--- config.mk ---
export PLATFORM = ihp-sg13g2
export DESIGN_NAME = glyph_row_scanner
export DESIGN_NICKNAME = d
export VERILOG_FILES = /design/src/rtl/glyph_pkg.sv /design/src/rtl/glyph_shift_out.sv /design/src/rtl/glyph_row_scanner.sv
export SDC_FILE = /design/constraint.sdc
export NUM_CORES = 1
export LEC_CHECK = 0
export BUFFER_PORTS_ARGS = -buffer_cell sg13g2_buf_2
export CAP_MARGIN = 30
export CORE_UTILIZATION = 65
export CTS_BUF_LIST = sg13g2_buf_16
export CTS_CLUSTER_SIZE = 6
export DETAILED_ROUTE_END_ITERATION = 16
export PLACE_DENSITY = 0.95
export SETUP_SLACK_MARGIN = 0.5
export SLEW_MARGIN = 20
export SYNTH_ARGS = -nofsm -noshare
export SYNTH_HDL_FRONTEND = slang
export SYNTH_SLANG_ARGS = --single-unit
--- constraint.sdc ---
create_clock -name clk -period 3.5 [get_ports clk]
set_clock_uncertainty 0.15 [all_clocks]
set_input_delay 0.175 -clock clk [delete_from_list [all_inputs] [get_ports clk]]
set_output_delay 0.175 -clock clk [all_outputs]
set_load 0.1 [all_outputs]
--- src/rtl/glyph_pkg.sv ---
// Shared definitions for the glyph row scanner: glyph geometry, FSM encodings,
// the double-buffered glyph pair and the row-group extraction helper.
package glyph_pkg;

   localparam int GLYPH_ROWS = 5;
   localparam int GLYPH_COLS = 3;
   localparam int GLYPH_BITS = 15;

   localparam logic [1:0] ST_IDLE  = 2'd0;
   localparam logic [1:0] ST_SHIFT = 2'd1;
   localparam logic [1:0] ST_LATCH = 2'd2;
   localparam logic [1:0] ST_HOLD  = 2'd3;

   localparam logic [1:0] SO_IDLE  = 2'd0;
   localparam logic [1:0] SO_SHIFT = 2'd1;
   localparam logic [1:0] SO_LATCH = 2'd2;

   typedef struct packed {
      logic [GLYPH_BITS-1:0] left;
      logic [GLYPH_BITS-1:0] right;
   } glyph_pair_t;

   // Row 0 is the top row and sits in the most significant group.
   function automatic logic [GLYPH_COLS-1:0] glyph_row(input logic [GLYPH_BITS-1:0] bitmap,
                                                       input logic [2:0] r);
      case (r)
         3'd0:    glyph_row = bitmap[14:12];
         3'd1:    glyph_row = bitmap[11:9];
         3'd2:    glyph_row = bitmap[8:6];
         3'd3:    glyph_row = bitmap[5:3];
         default: glyph_row = bitmap[2:0];
      endcase
   endfunction

endpackage

--- src/rtl/glyph_shift_out.sv ---
// Parallel-load serializer: shifts a W-bit column word MSB first with a CLK_DIV
// prescaled ser_clk, then pulses ser_latch for CLK_DIV cycles.
module glyph_shift_out
   import glyph_pkg::*;
#(
   parameter int CLK_DIV = 2,
   parameter int W       = 7
) (
   input  logic         clk,
   input  logic         rst,
   input  logic         start,
   input  logic [W-1:0] word,
   output logic         ser_data,
   output logic         ser_clk,
   output logic         ser_latch,
   output logic         shift_end,
   output logic         done
);

   localparam int DW = (CLK_DIV > 1) ? $clog2(CLK_DIV) : 1;
   localparam int BW = $clog2(W);

   logic [1:0]    phase_q, phase_d;
   logic [W-1:0]  shreg_q, shreg_d;
   logic [BW-1:0] bit_cnt_q, bit_cnt_d;
   logic [DW-1:0] div_cnt_q, div_cnt_d;
   logic          half_q, half_d;
   logic          ser_data_q, ser_data_d;
   logic          ser_clk_q, ser_clk_d;
   logic          ser_latch_q, ser_latch_d;
   logic          div_last;

   assign div_last = (div_cnt_q == DW'(CLK_DIV - 1));

   // Next-state and next-output logic; shift_end/done flag the last cycle of each phase.
   always_comb begin
      phase_d     = phase_q;
      shreg_d     = shreg_q;
      bit_cnt_d   = bit_cnt_q;
      div_cnt_d   = div_cnt_q;
      half_d      = half_q;
      ser_data_d  = ser_data_q;
      ser_clk_d   = ser_clk_q;
      ser_latch_d = ser_latch_q;
      shift_end   = 1'b0;
      done        = 1'b0;
      case (phase_q)
         SO_IDLE: begin
            if (start) begin
               phase_d     = SO_SHIFT;
               shreg_d     = word;
               bit_cnt_d   = {BW{1'b0}};
               div_cnt_d   = {DW{1'b0}};
               half_d      = 1'b0;
               ser_data_d  = word[W-1];
               ser_clk_d   = 1'b0;
               ser_latch_d = 1'b0;
            end else begin
               ser_data_d  = 1'b0;
               ser_clk_d   = 1'b0;
               ser_latch_d = 1'b0;
            end
         end
         SO_SHIFT: begin
            if (!div_last) begin
               div_cnt_d = div_cnt_q + DW'(1);
            end else if (!half_q) begin
               div_cnt_d = {DW{1'b0}};
               half_d    = 1'b1;
               ser_clk_d = 1'b1;
            end else if (bit_cnt_q != BW'(W - 1)) begin
               div_cnt_d  = {DW{1'b0}};
               half_d     = 1'b0;
               ser_clk_d  = 1'b0;
               bit_cnt_d  = bit_cnt_q + BW'(1);
               shreg_d    = {shreg_q[W-2:0], 1'b0};
               ser_data_d = shreg_q[W-2];
            end else begin
               div_cnt_d   = {DW{1'b0}};
               half_d      = 1'b0;
               ser_clk_d   = 1'b0;
               ser_data_d  = 1'b0;
               ser_latch_d = 1'b1;
               phase_d     = SO_LATCH;
               shift_end   = 1'b1;
            end
         end
         SO_LATCH: begin
            if (!div_last) begin
               div_cnt_d = div_cnt_q + DW'(1);
            end else begin
               div_cnt_d   = {DW{1'b0}};
               ser_latch_d = 1'b0;
               phase_d     = SO_IDLE;
               done        = 1'b1;
            end
         end
         default: begin
            phase_d     = SO_IDLE;
            ser_data_d  = 1'b0;
            ser_clk_d   = 1'b0;
            ser_latch_d = 1'b0;
         end
      endcase
   end

   // State and output registers with synchronous reset.
   always_ff @(posedge clk) begin
      if (rst) begin
         phase_q     <= SO_IDLE;
         shreg_q     <= {W{1'b0}};
         bit_cnt_q   <= {BW{1'b0}};
         div_cnt_q   <= {DW{1'b0}};
         half_q      <= 1'b0;
         ser_data_q  <= 1'b0;
         ser_clk_q   <= 1'b0;
         ser_latch_q <= 1'b0;
      end else begin
         phase_q     <= phase_d;
         shreg_q     <= shreg_d;
         bit_cnt_q   <= bit_cnt_d;
         div_cnt_q   <= div_cnt_d;
         half_q      <= half_d;
         ser_data_q  <= ser_data_d;
         ser_clk_q   <= ser_clk_d;
         ser_latch_q <= ser_latch_d;
      end
   end

   assign ser_data  = ser_data_q;
   assign ser_clk   = ser_clk_q;
   assign ser_latch = ser_latch_q;

endmodule

--- src/rtl/glyph_row_scanner.sv ---
// Row-multiplexed driver for a 5 x (6+GAP_COLS) LED matrix showing two 3x5 glyphs,
// with double-buffered glyph inputs committed only at frame boundaries.
module glyph_row_scanner
   import glyph_pkg::*;
#(
   parameter int CLK_DIV  = 2,
   parameter int ROW_HOLD = 1000,
   parameter int GAP_COLS = 1
) (
   input  logic                  clk,
   input  logic                  rst,
   input  logic [GLYPH_BITS-1:0] glyph_left,
   input  logic [GLYPH_BITS-1:0] glyph_right,
   input  logic                  load,
   output logic                  ser_data,
   output logic                  ser_clk,
   output logic                  ser_latch,
   output logic [4:0]            row_sel,
   output logic                  frame_done
);

   localparam int W  = 6 + GAP_COLS;
   localparam int HW = $clog2(ROW_HOLD + 1);

   logic [1:0]    state_q, state_d;
   logic [2:0]    row_q, row_d;
   logic [HW-1:0] hold_cnt_q, hold_cnt_d;
   logic [4:0]    row_sel_q, row_sel_d;
   logic          frame_done_q, frame_done_d;
   glyph_pair_t   active_q, active_d;
   glyph_pair_t   pend_q, pend_d;
   logic          pend_valid_q, pend_valid_d;

   glyph_pair_t   in_pair_s;
   logic [W-1:0]  word_s;
   logic          start_s;
   logic          frame_start_s;
   logic          shift_end_s;
   logic          done_s;

   assign in_pair_s = '{left: glyph_left, right: glyph_right};

   // Scan sequencing: row counter, hold timer and blanked row enables.
   always_comb begin
      state_d       = state_q;
      row_d         = row_q;
      hold_cnt_d    = hold_cnt_q;
      row_sel_d     = row_sel_q;
      frame_done_d  = 1'b0;
      start_s       = 1'b0;
      frame_start_s = 1'b0;
      case (state_q)
         ST_IDLE: begin
            if (pend_valid_q) begin
               start_s       = 1'b1;
               frame_start_s = 1'b1;
               row_d         = 3'd0;
               state_d       = ST_SHIFT;
            end else begin
               state_d = ST_IDLE;
            end
         end
         ST_SHIFT: begin
            if (shift_end_s) begin
               state_d = ST_LATCH;
            end else begin
               state_d = ST_SHIFT;
            end
         end
         ST_LATCH: begin
            if (done_s) begin
               state_d    = ST_HOLD;
               hold_cnt_d = {HW{1'b0}};
               row_sel_d  = 5'b00001 << row_q;
            end else begin
               state_d = ST_LATCH;
            end
         end
         ST_HOLD: begin
            if (hold_cnt_q == HW'(ROW_HOLD - 1)) begin
               row_sel_d = 5'b00000;
               start_s   = 1'b1;
               state_d   = ST_SHIFT;
               if (row_q == 3'(GLYPH_ROWS - 1)) begin
                  row_d         = 3'd0;
                  frame_done_d  = 1'b1;
                  frame_start_s = 1'b1;
               end else begin
                  row_d = row_q + 3'd1;
               end
            end else begin
               hold_cnt_d = hold_cnt_q + HW'(1);
            end
         end
         default: begin
            state_d   = ST_IDLE;
            row_sel_d = 5'b00000;
         end
      endcase
   end

   // A load coinciding with a frame start bypasses pending and shows in that frame.
   always_comb begin
      active_d     = active_q;
      pend_d       = pend_q;
      pend_valid_d = pend_valid_q;
      if (frame_start_s && load) begin
         active_d     = in_pair_s;
         pend_valid_d = 1'b0;
      end else if (frame_start_s && pend_valid_q) begin
         active_d     = pend_q;
         pend_valid_d = 1'b0;
      end else if (load) begin
         pend_d       = in_pair_s;
         pend_valid_d = 1'b1;
      end else begin
         pend_valid_d = pend_valid_q;
      end
   end

   // Column word for the row about to be shifted, built from the post-commit buffer.
   always_comb begin
      word_s          = {W{1'b0}};
      word_s[2:0]     = glyph_row(active_d.left, row_d);
      word_s[W-1:W-3] = glyph_row(active_d.right, row_d);
   end

   // Scanner registers with synchronous reset; load is ignored while rst is high.
   always_ff @(posedge clk) begin
      if (rst) begin
         state_q      <= ST_IDLE;
         row_q        <= 3'd0;
         hold_cnt_q   <= {HW{1'b0}};
         row_sel_q    <= 5'b00000;
         frame_done_q <= 1'b0;
         active_q     <= '{left: 15'd0, right: 15'd0};
         pend_q       <= '{left: 15'd0, right: 15'd0};
         pend_valid_q <= 1'b0;
      end else begin
         state_q      <= state_d;
         row_q        <= row_d;
         hold_cnt_q   <= hold_cnt_d;
         row_sel_q    <= row_sel_d;
         frame_done_q <= frame_done_d;
         active_q     <= active_d;
         pend_q       <= pend_d;
         pend_valid_q <= pend_valid_d;
      end
   end

   glyph_shift_out #(
      .CLK_DIV (CLK_DIV),
      .W       (W)
   ) u_shift_out (
      .clk       (clk),
      .rst       (rst),
      .start     (start_s),
      .word      (word_s),
      .ser_data  (ser_data),
      .ser_clk   (ser_clk),
      .ser_latch (ser_latch),
      .shift_end (shift_end_s),
      .done      (done_s)
   );

   assign row_sel    = row_sel_q;
   assign frame_done = frame_done_q;

endmodule

==> results of run 1 <==
==> state kept, by name (all words and copies together), names as in the netlist, 2 cells and up <==
signal / count
hold_cnt_q: 10
active_q: 30
state_q: 2
row_sel: 5
u_shift_out.phase_q: 2
u_shift_out.shreg_q: 6
row_q: 3
pend_q: 30
u_shift_out.bit_cnt_q: 3
==> worst reg2reg max path, stage by stage, from the launching register on <==
cell and delay, ns:
dfrbpq_1 0.23, nand3_1 0.21, nor2_1 0.22, nand3_1 0.30, buf_1 0.19, nand2_2 0.11, buf_1 0.20, buf_1 0.21
and3_1 0.17, a221oi_1 0.06, mux4_1 0.24, a221oi_1 0.16
==> cell families after synthesis <==
| group | count (synthesis) |
|---|---|
| and+or+nand+nor | 304 |
| AOI/OAI and AO/OA | 184 |
| DFF | 98 |
| buffers and inverters | 72 |
| muxes | 9 |
| xor gates and xnor gates | 8 |
| other | 1 |
==> what timing repair did <==
item | in CTS | in global routing
hold buffers | 27 | 0
setup buffers | 0 | 0
endpoints found under the setup margin | 0 | 0
hold endpoints to repair | 27 | 0
==> power groups by stage <==
| stage | logic [uW] | clock network, uW | registers (uW) |
|---|---|---|---|
| after global placement | 312 | 0 | 1660 |
| after detailed placement | 327 | 0 | 1670 |
| after global routing | 410 | 1120 | 1660 |
| after CTS | 355 | 1070 | 1660 |
| final | 379 | 1080 | 1660 |
| after floorplan | 233 | 0 | 1670 |
==> cells in the final DEF, fill, tap and decap left out, types with 2 or more instances in the layout <==
master / instances
a21o_1: 21
a21oi_1: 77
a21oi_2: 2
a221oi_1: 22
a22oi_1: 20
and2_1: 30
and3_1: 8
and4_1: 5
buf_1: 56
buf_16: 17
buf_2: 41
dfrbpq_1: 98
dlygate4sd3_1: 27
inv_1: 32
mux2_1: 8
nand2_1: 106
nand2_2: 3
nand2b_1: 8
nand2b_2: 2
nand3_1: 19
nand3b_1: 7
nand4_1: 10
nor2_1: 56
nor2b_1: 14
nor3_1: 18
nor4_1: 7
o21ai_1: 42
or2_1: 4
or3_1: 3
tiehi: 98
xnor2_1: 2
xor2_1: 6
==> through the flow <==
step | cells | util [%] | setup slack (ns) | hold slack, ns | total power [uW]
after floorplan | 773 | - | 1.759 | 0.1254 | 1904
after global placement | 816 | 74.33 | 1.301 | 0.1382 | 1977
after detailed placement | 816 | 74.33 | 1.152 | 0.1417 | 1994
after CTS | 874 | 82.86 | 1.036 | 0.001567 | 3082
after global routing | 874 | 82.86 | 0.7501 | 0.01716 | 3193
final | 874 | 82.86 | 0.9000 | 0.03102 | 3114
==> routing by layer <==
metal / part of all wire, % / vias up / routed length (um)
Metal1: - / 2728 / -
Metal2: 46 / 2803 / 12050
Metal3: 37 / 638 / 9645
Metal4: 16 / 25 / 4264
Metal5: 0.44 / - / 114
==> area by class of cell <==
cell class	instances	area, um^2	share of cell area, %
clock buffers	17	771.1	6.165
clock inverters	14	76.20	0.6092
inverters	18	97.98	0.7833
multi-input cells	505	4832	38.63
flip-flops and latches	98	4801	38.38
tie cells	98	711.2	5.686
repair buffers	124	1219	9.748
==> worst paths after layout <==
kind,depth (start not counted),start,slack [ns],end
worst max-delay path,11,hold_cnt_q[0],0.90,u_shift_out.shreg_q[4]
worst min-delay path,3,glyph_right[1],0.03,pend_q[1]
worst max register to register,11,hold_cnt_q[0],0.90,u_shift_out.shreg_q[4]
worst min register to register,2,u_shift_out.ser_latch,0.14,u_shift_out.ser_latch
==> key figures, run 1 <==
Worst setup path
  – Crit path largest cell delay: 0.30 ns
  – Worst path cell trace: nand3_1 -> nor2_1 -> nand3_1 -> buf_1 -> nand2_2 -> buf_1 -> buf_1 -> and3_1 -> a221oi_1 -> mux4_1 -> a221oi_1
  – Worst path bufs/invs: 3
  – Worst Setup Path Type: reg -> reg
  – Worst setup EP type: flop
  – Delay-heaviest family, CP: simple AND/OR/NAND/NOR gates
  – Crit path arrival time: 2.52 ns
  – Maximum fanout along the worst path: 8
  – Critical path required time: 3.42 ns
  – CP most frequent cell: buf_1
  – Startpoint Class: flop
  – CP max stage cell: nand3_1

Synth
  – Synth top area share: 46.95%
  – Post-Syn Instances: 676
  – Multiplexer share of the synthesized area: 1.792%
  – Dominant synthesized flop cell: dfrbpq_1
  – Synth Warn #: 1
  – Most common cell in the netlist: nand2_1
  – Compound-cell area share of the yosys netlist: 18.70%
  – Top post-synthesis cells by area: dfrbpq_1 (47%), nand2_1 (7.5%), a21oi_1 (6.8%)
  – Mapped Area: 10230 um^2
  – Seq/Total Area, Yosys: 46.95%
  – XOR/XNOR share of the synthesized area: 1.136%
  – #FFs+latches synth: 98
  – Commonest cells in the netlist: nand2_1 (106), dfrbpq_1 (98), a21oi_1 (77), nor2_1 (56), o21ai_1 (42)
  – Simple-Gate Fraction of Synth Area: 25.62%
  – Synthesized area per cell: 15.13 um^2
  – Largest family of logic cells by synthesized area: simple AND/OR/NAND/NOR gates
  – Cell taking the most area after synthesis: dfrbpq_1
  – Post-synth cell types: 37

Floorplanning
  – IO Count: 42
  – Core footprint: 15100 um^2
  – Die width: 160.4 um
  – Chip Height: 160.4 um
  – Initial Utilization: 67.74%
  – Cell Rows: 32
  – Die Area: 25740 um^2
  – Tap cells: 0

Layout
  – Area Growth Syn to Fin: 22.32%
  – Final #Nets: 895
  – Share of post-route cells with drive strength above 1: 7.780%
  – Filler instances: 486
  – Ant. Diodes: 0
  – Final Cell Area: 12510 um^2

Route
  – Via Count: 6194
  – DRC viols: 0
  – Drt pass-1 iters: 5
  – Post-route ant nets: 0
  – Drt wl/cell: 29.83 um
  – Routed WL: 26.07 mm
  – Drt via density: 7.087
  – Iteration-0 DRC Markers: 879

Global route
  – Layer with the highest usage: Metal2
  – Vias in the first global route: 5834
  – Total track usage: 13.93%
  – First-pass GRT wire length: 41.00 mm
  – Metal2 usage: 36.76%
  – Antenna violations before repair: 0
  – Gr ovfl total: 0
  – Metal3 Track Usage GR: 18.02%
  – Largest net degree at the start of global routing: 17
  – Metal4 Use GR: 3.672%

Timing
  – Max-fanout violation count: 1
  – Setup Total Neg Slack: 0 ns
  – Max-slew violations: 0
  – Final period utilization: 74.29%
  – Final Hold Viols: 0
  – RSZ-0062 raised after global routing: no
  – Worst-margin pin slew: 0.4982 ns
  – Period minus WS final: 2.600 ns
  – Fmax: 0.3846 GHz
  – Max-slew headroom: 80.13%
  – Setup violations, final: 0

Place
  – Placed instance area: 11220 um^2
  – Port bufs: 41
  – RD Place Congestion: 0.5530
  – HPWL after DPL: 16.64 mm

Pwr
  – Pwr Density: 249.0 nW/um^2
  – Clock power frac: 34.5%
  – Register share of total power: 53.3%
  – Combinational power share: 12.2%
  – NetSw: 645.9 uW
  – Maximum VDD drop: 0.005580 V
  – Sw frac: 20.74%
  – Internal Power: 2468 uW
  – Leakage power: 0.2649 uW

Clocking
  – TritonCTS clock tree: done
  – Max Buffers Root-to-Sink: 2
  – Clk sinks: 98
  – CTS buffer count: 17
  – CTS root buffer: buf_16
  – Number of H-tree levels: 4
  – Worst-path clk slew: 0.03 ns
  – Clock Latency Late Sink: 0.22 ns
  – CTS resizes: 0

Flow run
  – Max cap viols: 0

Hold path
  – Worst hold path type: in -> reg

Status
  – Status: complete, but fails checks
  – Failing checks: fanout limit
No activity file was read; power rests on OpenSTA's default activity.
==> run 2: changes to the inputs <==
--- a/config.mk
+++ b/config.mk
@@ -5,13 +5,14 @@
 export SDC_FILE = /design/constraint.sdc
 export NUM_CORES = 1
 export LEC_CHECK = 0
+export ABC_AREA = 1
 export BUFFER_PORTS_ARGS = -buffer_cell sg13g2_buf_2
 export CAP_MARGIN = 30
-export CORE_UTILIZATION = 65
+export CORE_UTILIZATION = 60
 export CTS_BUF_LIST = sg13g2_buf_16
 export CTS_CLUSTER_SIZE = 6
 export DETAILED_ROUTE_END_ITERATION = 16
-export PLACE_DENSITY = 0.95
+export PLACE_DENSITY = 0.9
 export SETUP_SLACK_MARGIN = 0.5
 export SLEW_MARGIN = 20
 export SYNTH_ARGS = -nofsm -noshare
==> constraint.sdc (replaced) <==
create_clock -name clk -period 2.69 [get_ports clk]
set_clock_uncertainty 0.15 [all_clocks]
set_input_delay 0.1345 -clock clk [delete_from_list [all_inputs] [get_ports clk]]
set_output_delay 0.1345 -clock clk [all_outputs]
set_load 0.1 [all_outputs]
==> key figures, run 2 <==
Layout
  – Ant. Diodes: 0 (unchanged)
  – Share of post-route cells with drive strength above 1: 10.53% (was 7.780%)
  – Most common cell after layout, fill and taps aside: nand2_1 (unchanged)
  – Most frequent cells in the layout: nand2_1 (133), dfrbpq_1 (98), tiehi (98), inv_1 (93), a21oi_1 (84) (was nand2_1 (106), dfrbpq_1 (98), tiehi (98), a21oi_1 (77))
  – Area Growth Syn to Fin: 26.01% (was 22.32%)
  – Filler instances: 601 (was 486)
  – Final #Nets: 914 (was 895)
  – Largest registers: active_q (30), pend_q (30), hold_cnt_q (10) (unchanged)

Floorplanning
  – Chip Height: 161.4 um (was 160.4 um)
  – Initial Utilization: 61.10% (was 67.74%)
  – Cell Rows: 33 (was 32)
  – Tap cells: 0 (unchanged)
  – Core footprint: 15690 um^2 (was 15100 um^2)
  – Die width: 161.4 um (was 160.4 um)
  – Die Area: 26050 um^2 (was 25740 um^2)
  – IO Count: 42 (unchanged)

Timing
  – Max-slew headroom: 87.02% (was 80.13%)
  – Setup Total Neg Slack: 0 ns (unchanged)
  – RSZ-0062 raised after global routing: yes (was no)
  – Max-slew violations: 0 (unchanged)
  – Final period utilization: 77.55% (was 74.29%)
  – Final Hold Viols: 0 (unchanged)
  – Max-fanout violation count: 1 (unchanged)
  – Setup violations, final: 0 (unchanged)
  – Period minus WS final: 2.086 ns (was 2.600 ns)
  – Fin Hold WS: 0.01371 ns (was 0.03102 ns)
  – Fmax: 0.4794 GHz (was 0.3846 GHz)
  – Worst-margin pin slew: 0.3256 ns (was 0.4982 ns)

Synth
  – Cell taking the most area after synthesis: dfrbpq_1 (unchanged)
  – Mapped Area: 9585 um^2 (was 10230 um^2)
  – #FFs+latches synth: 98 (unchanged)
  – Top post-synthesis cells by area: dfrbpq_1 (50%), nand2_1 (10%), a21oi_1 (8.0%) (was dfrbpq_1 (47%), nand2_1 (7.5%), a21oi_1 (6.8%))
  – Post-Syn Instances: 677 (was 676)
  – Post-synth cell types: 30 (was 37)
  – Commonest cells in the netlist: nand2_1 (136), dfrbpq_1 (98), a21oi_1 (84), inv_1 (79), nand3_1 (68) (was nand2_1 (106), dfrbpq_1 (98), a21oi_1 (77), nor2_1 (56), o21ai_1 (42))
  – Synthesized area per cell: 14.16 um^2 (was 15.13 um^2)
  – Most common cell in the netlist: nand2_1 (unchanged)
  – Seq/Total Area, Yosys: 50.09% (was 46.95%)
  – Synth Warn #: 1 (unchanged)
  – Dominant synthesized flop cell: dfrbpq_1 (unchanged)
  – Synth top area share: 50.09% (was 46.95%)

Global route
  – Antenna violations before repair: 0 (unchanged)
  – Total track usage: 10.13% (was 13.93%)
  – Gr ovfl total: 0 (unchanged)
  – Vias in the first global route: 4931 (was 5834)
  – Largest net degree at the start of global routing: 17 (unchanged)
  – First-pass GRT wire length: 31.12 mm (was 41.00 mm)

Route
  – Routed WL: 19.18 mm (was 26.07 mm)
  – Post-route ant nets: 0 (unchanged)
  – Iteration-0 DRC Markers: 354 (was 879)
  – Drt via density: 5.806 (was 7.087)
  – DR top layer: Metal5 (unchanged)
  – Wire length on Metal4: 1.389 mm (was 4.264 mm)
  – Drt wl/cell: 21.48 um (was 29.83 um)
  – Wl on Metal2: 10.48 mm (was 12.05 mm)
  – Metal3 wire len: 7.233 mm (was 9.645 mm)
  – Drt pass-1 iters: 4 (was 5)
  – Via Count: 5185 (was 6194)
  – DRC viols: 0 (unchanged)

Hold path
  – Hold_sp: load (was glyph_right[1])
  – Worst hold path type: in -> reg (unchanged)

Clocking
  – CTS root buffer: buf_16 (unchanged)
  – Number of H-tree levels: 4 (unchanged)
  – TritonCTS clock tree: done (unchanged)
  – Worst-path clk slew: 0.03 ns (about the same)
  – Clk sinks: 98 (unchanged)
  – Clock Latency Late Sink: 0.21 ns (was 0.22 ns)
  – Max Buffers Root-to-Sink: 2 (unchanged)
  – CTS buffer count: 17 (unchanged)

Worst setup path
  – Worst Setup Path Type: reg -> reg (unchanged)
  – Worst R2R Setup Slack: 0.60 ns (was 0.90 ns)
  – Crit path capture: u_shift_out.shreg_q[1] (was u_shift_out.shreg_q[4])
  – Critical path required time: 2.62 ns (was 3.42 ns)
  – Worst setup EP type: flop (unchanged)
  – Startpoint Class: flop (unchanged)
  – Reg-to-reg endpoint: u_shift_out.shreg_q[1] (was u_shift_out.shreg_q[4])
  – Maximum fanout along the worst path: 8 (unchanged)
  – Crit path arrival time: 2.02 ns (was 2.52 ns)
  – RR Startpoint: hold_cnt_q[6] (was hold_cnt_q[0])
  – Crit path from: hold_cnt_q[6] (was hold_cnt_q[0])
  – Reg2Reg Depth: 16 (was 11)

Place
  – HPWL after DPL: 13.34 mm (was 16.64 mm)
  – Port bufs: 41 (unchanged)
  – RD Place Congestion: 0.4778 (was 0.5530)

Pwr
  – Leakage power: 0.3189 uW (was 0.2649 uW)
  – Maximum VDD drop: 0.01535 V (was 0.005580 V)
  – Pwr Density: 346.3 nW/um^2 (was 249.0 nW/um^2)

Status
  – Failing checks: fanout limit (unchanged)
  – Status: complete, but fails checks (unchanged)

Flow run
  – Max cap viols: 0 (unchanged)
[run 2: changes by cell type in the layout (fill, tap and decap cells not counted), sizes merged, moves of 7 or more]
cell / delta
inv: +63
nand2: +32
a221oi: -19
a22oi: -17
mux2: -8
nand3b: -7
nand3: +49
nor2: -7
a21o: -21
and2: -29
[run 2: per-stage QoR]
stage	instance area, um^2	power [uW]	setup slack, ns	std cells	utilization, %
after global placement	10670	2725	0.5880	826	68.01
after global routing	12080	4326	0.4503	893	77.00
final	12080	4182	0.6040	893	77.00
after CTS	11980	4164	0.5180	885	76.38
after floorplan	10290	2619	1.091	774	-
after detailed placement	10670	2747	0.5009	826	68.01
[run 2: logic make-up (layout without fill, tap and decap cells)]
kind of cell,Yosys count,count (layout),share of synthesized area [%]
flops,98,98,50.09
buf+inv,118,237,8.310
compound gates,139,139,13.44
other cells,1,98,0.07572
xor+xnor,1,1,0.1514
simple gates,320,320,27.94
[run 2: layout make-up]
class,instances,area (um^2),share of cell area (%)
clock buffer,17,771.1,6.384
clock inverter,14,76.20,0.6309
inverter,81,448.2,3.710
multi-input combinational,460,3992,33.05
sequential,98,4801,39.75
tie,98,711.2,5.889
timing repair buffer,125,1279,10.59
[run 2: metal layers]
metal / vias to the layer above / GRT usage, %
Metal1: 2615 / -
Metal2: 2316 / 28.31
Metal3: 245 / 13.89
Metal4: 9 / 0.05226
Metal5: - / 0
[run 2: what timing repair did]
item                                   CTS  global route
setup buffers                            0             7
cloned                                   0             0
resized for setup                        3            11
endpoints found under the hold margin   48             1
pin swaps                                0             2
hold buffers                            28             1
setup endpoints to repair                5             6
[run 2: critical path: stages, from the launching register on]
cell	delay, ns
dfrbpq_1	0.22
inv_1	0.06
nor3_1	0.10
nor2b_2	0.16
nand3_1	0.16
nand2_2	0.08
buf_4	0.14
nand2_2	0.09
buf_4	0.12
buf_2	0.12
o21ai_1	0.13
nand2_1	0.10
nand2_1	0.08
a21oi_1	0.08
nand2_1	0.06
nand2_1	0.05
a21oi_1	0.08
[run 2: worst min path at each step]
stage,cells after the start,slack [ns],endpoint
finish,3,0.01,pend_valid_q
global route,3,0.02,pend_valid_q
CTS,3,0.001,pend_q[17]
detailed placement,2,0.13,pend_q[22]
global placement,2,0.13,pend_q[27]
floorplan,2,0.11,active_q[10]
[run 2: where the power goes]
part           internal [uW]  switching [uW]
registers               2160            44.7
clock network            928             458
logic                    194             395
total                   3290             897
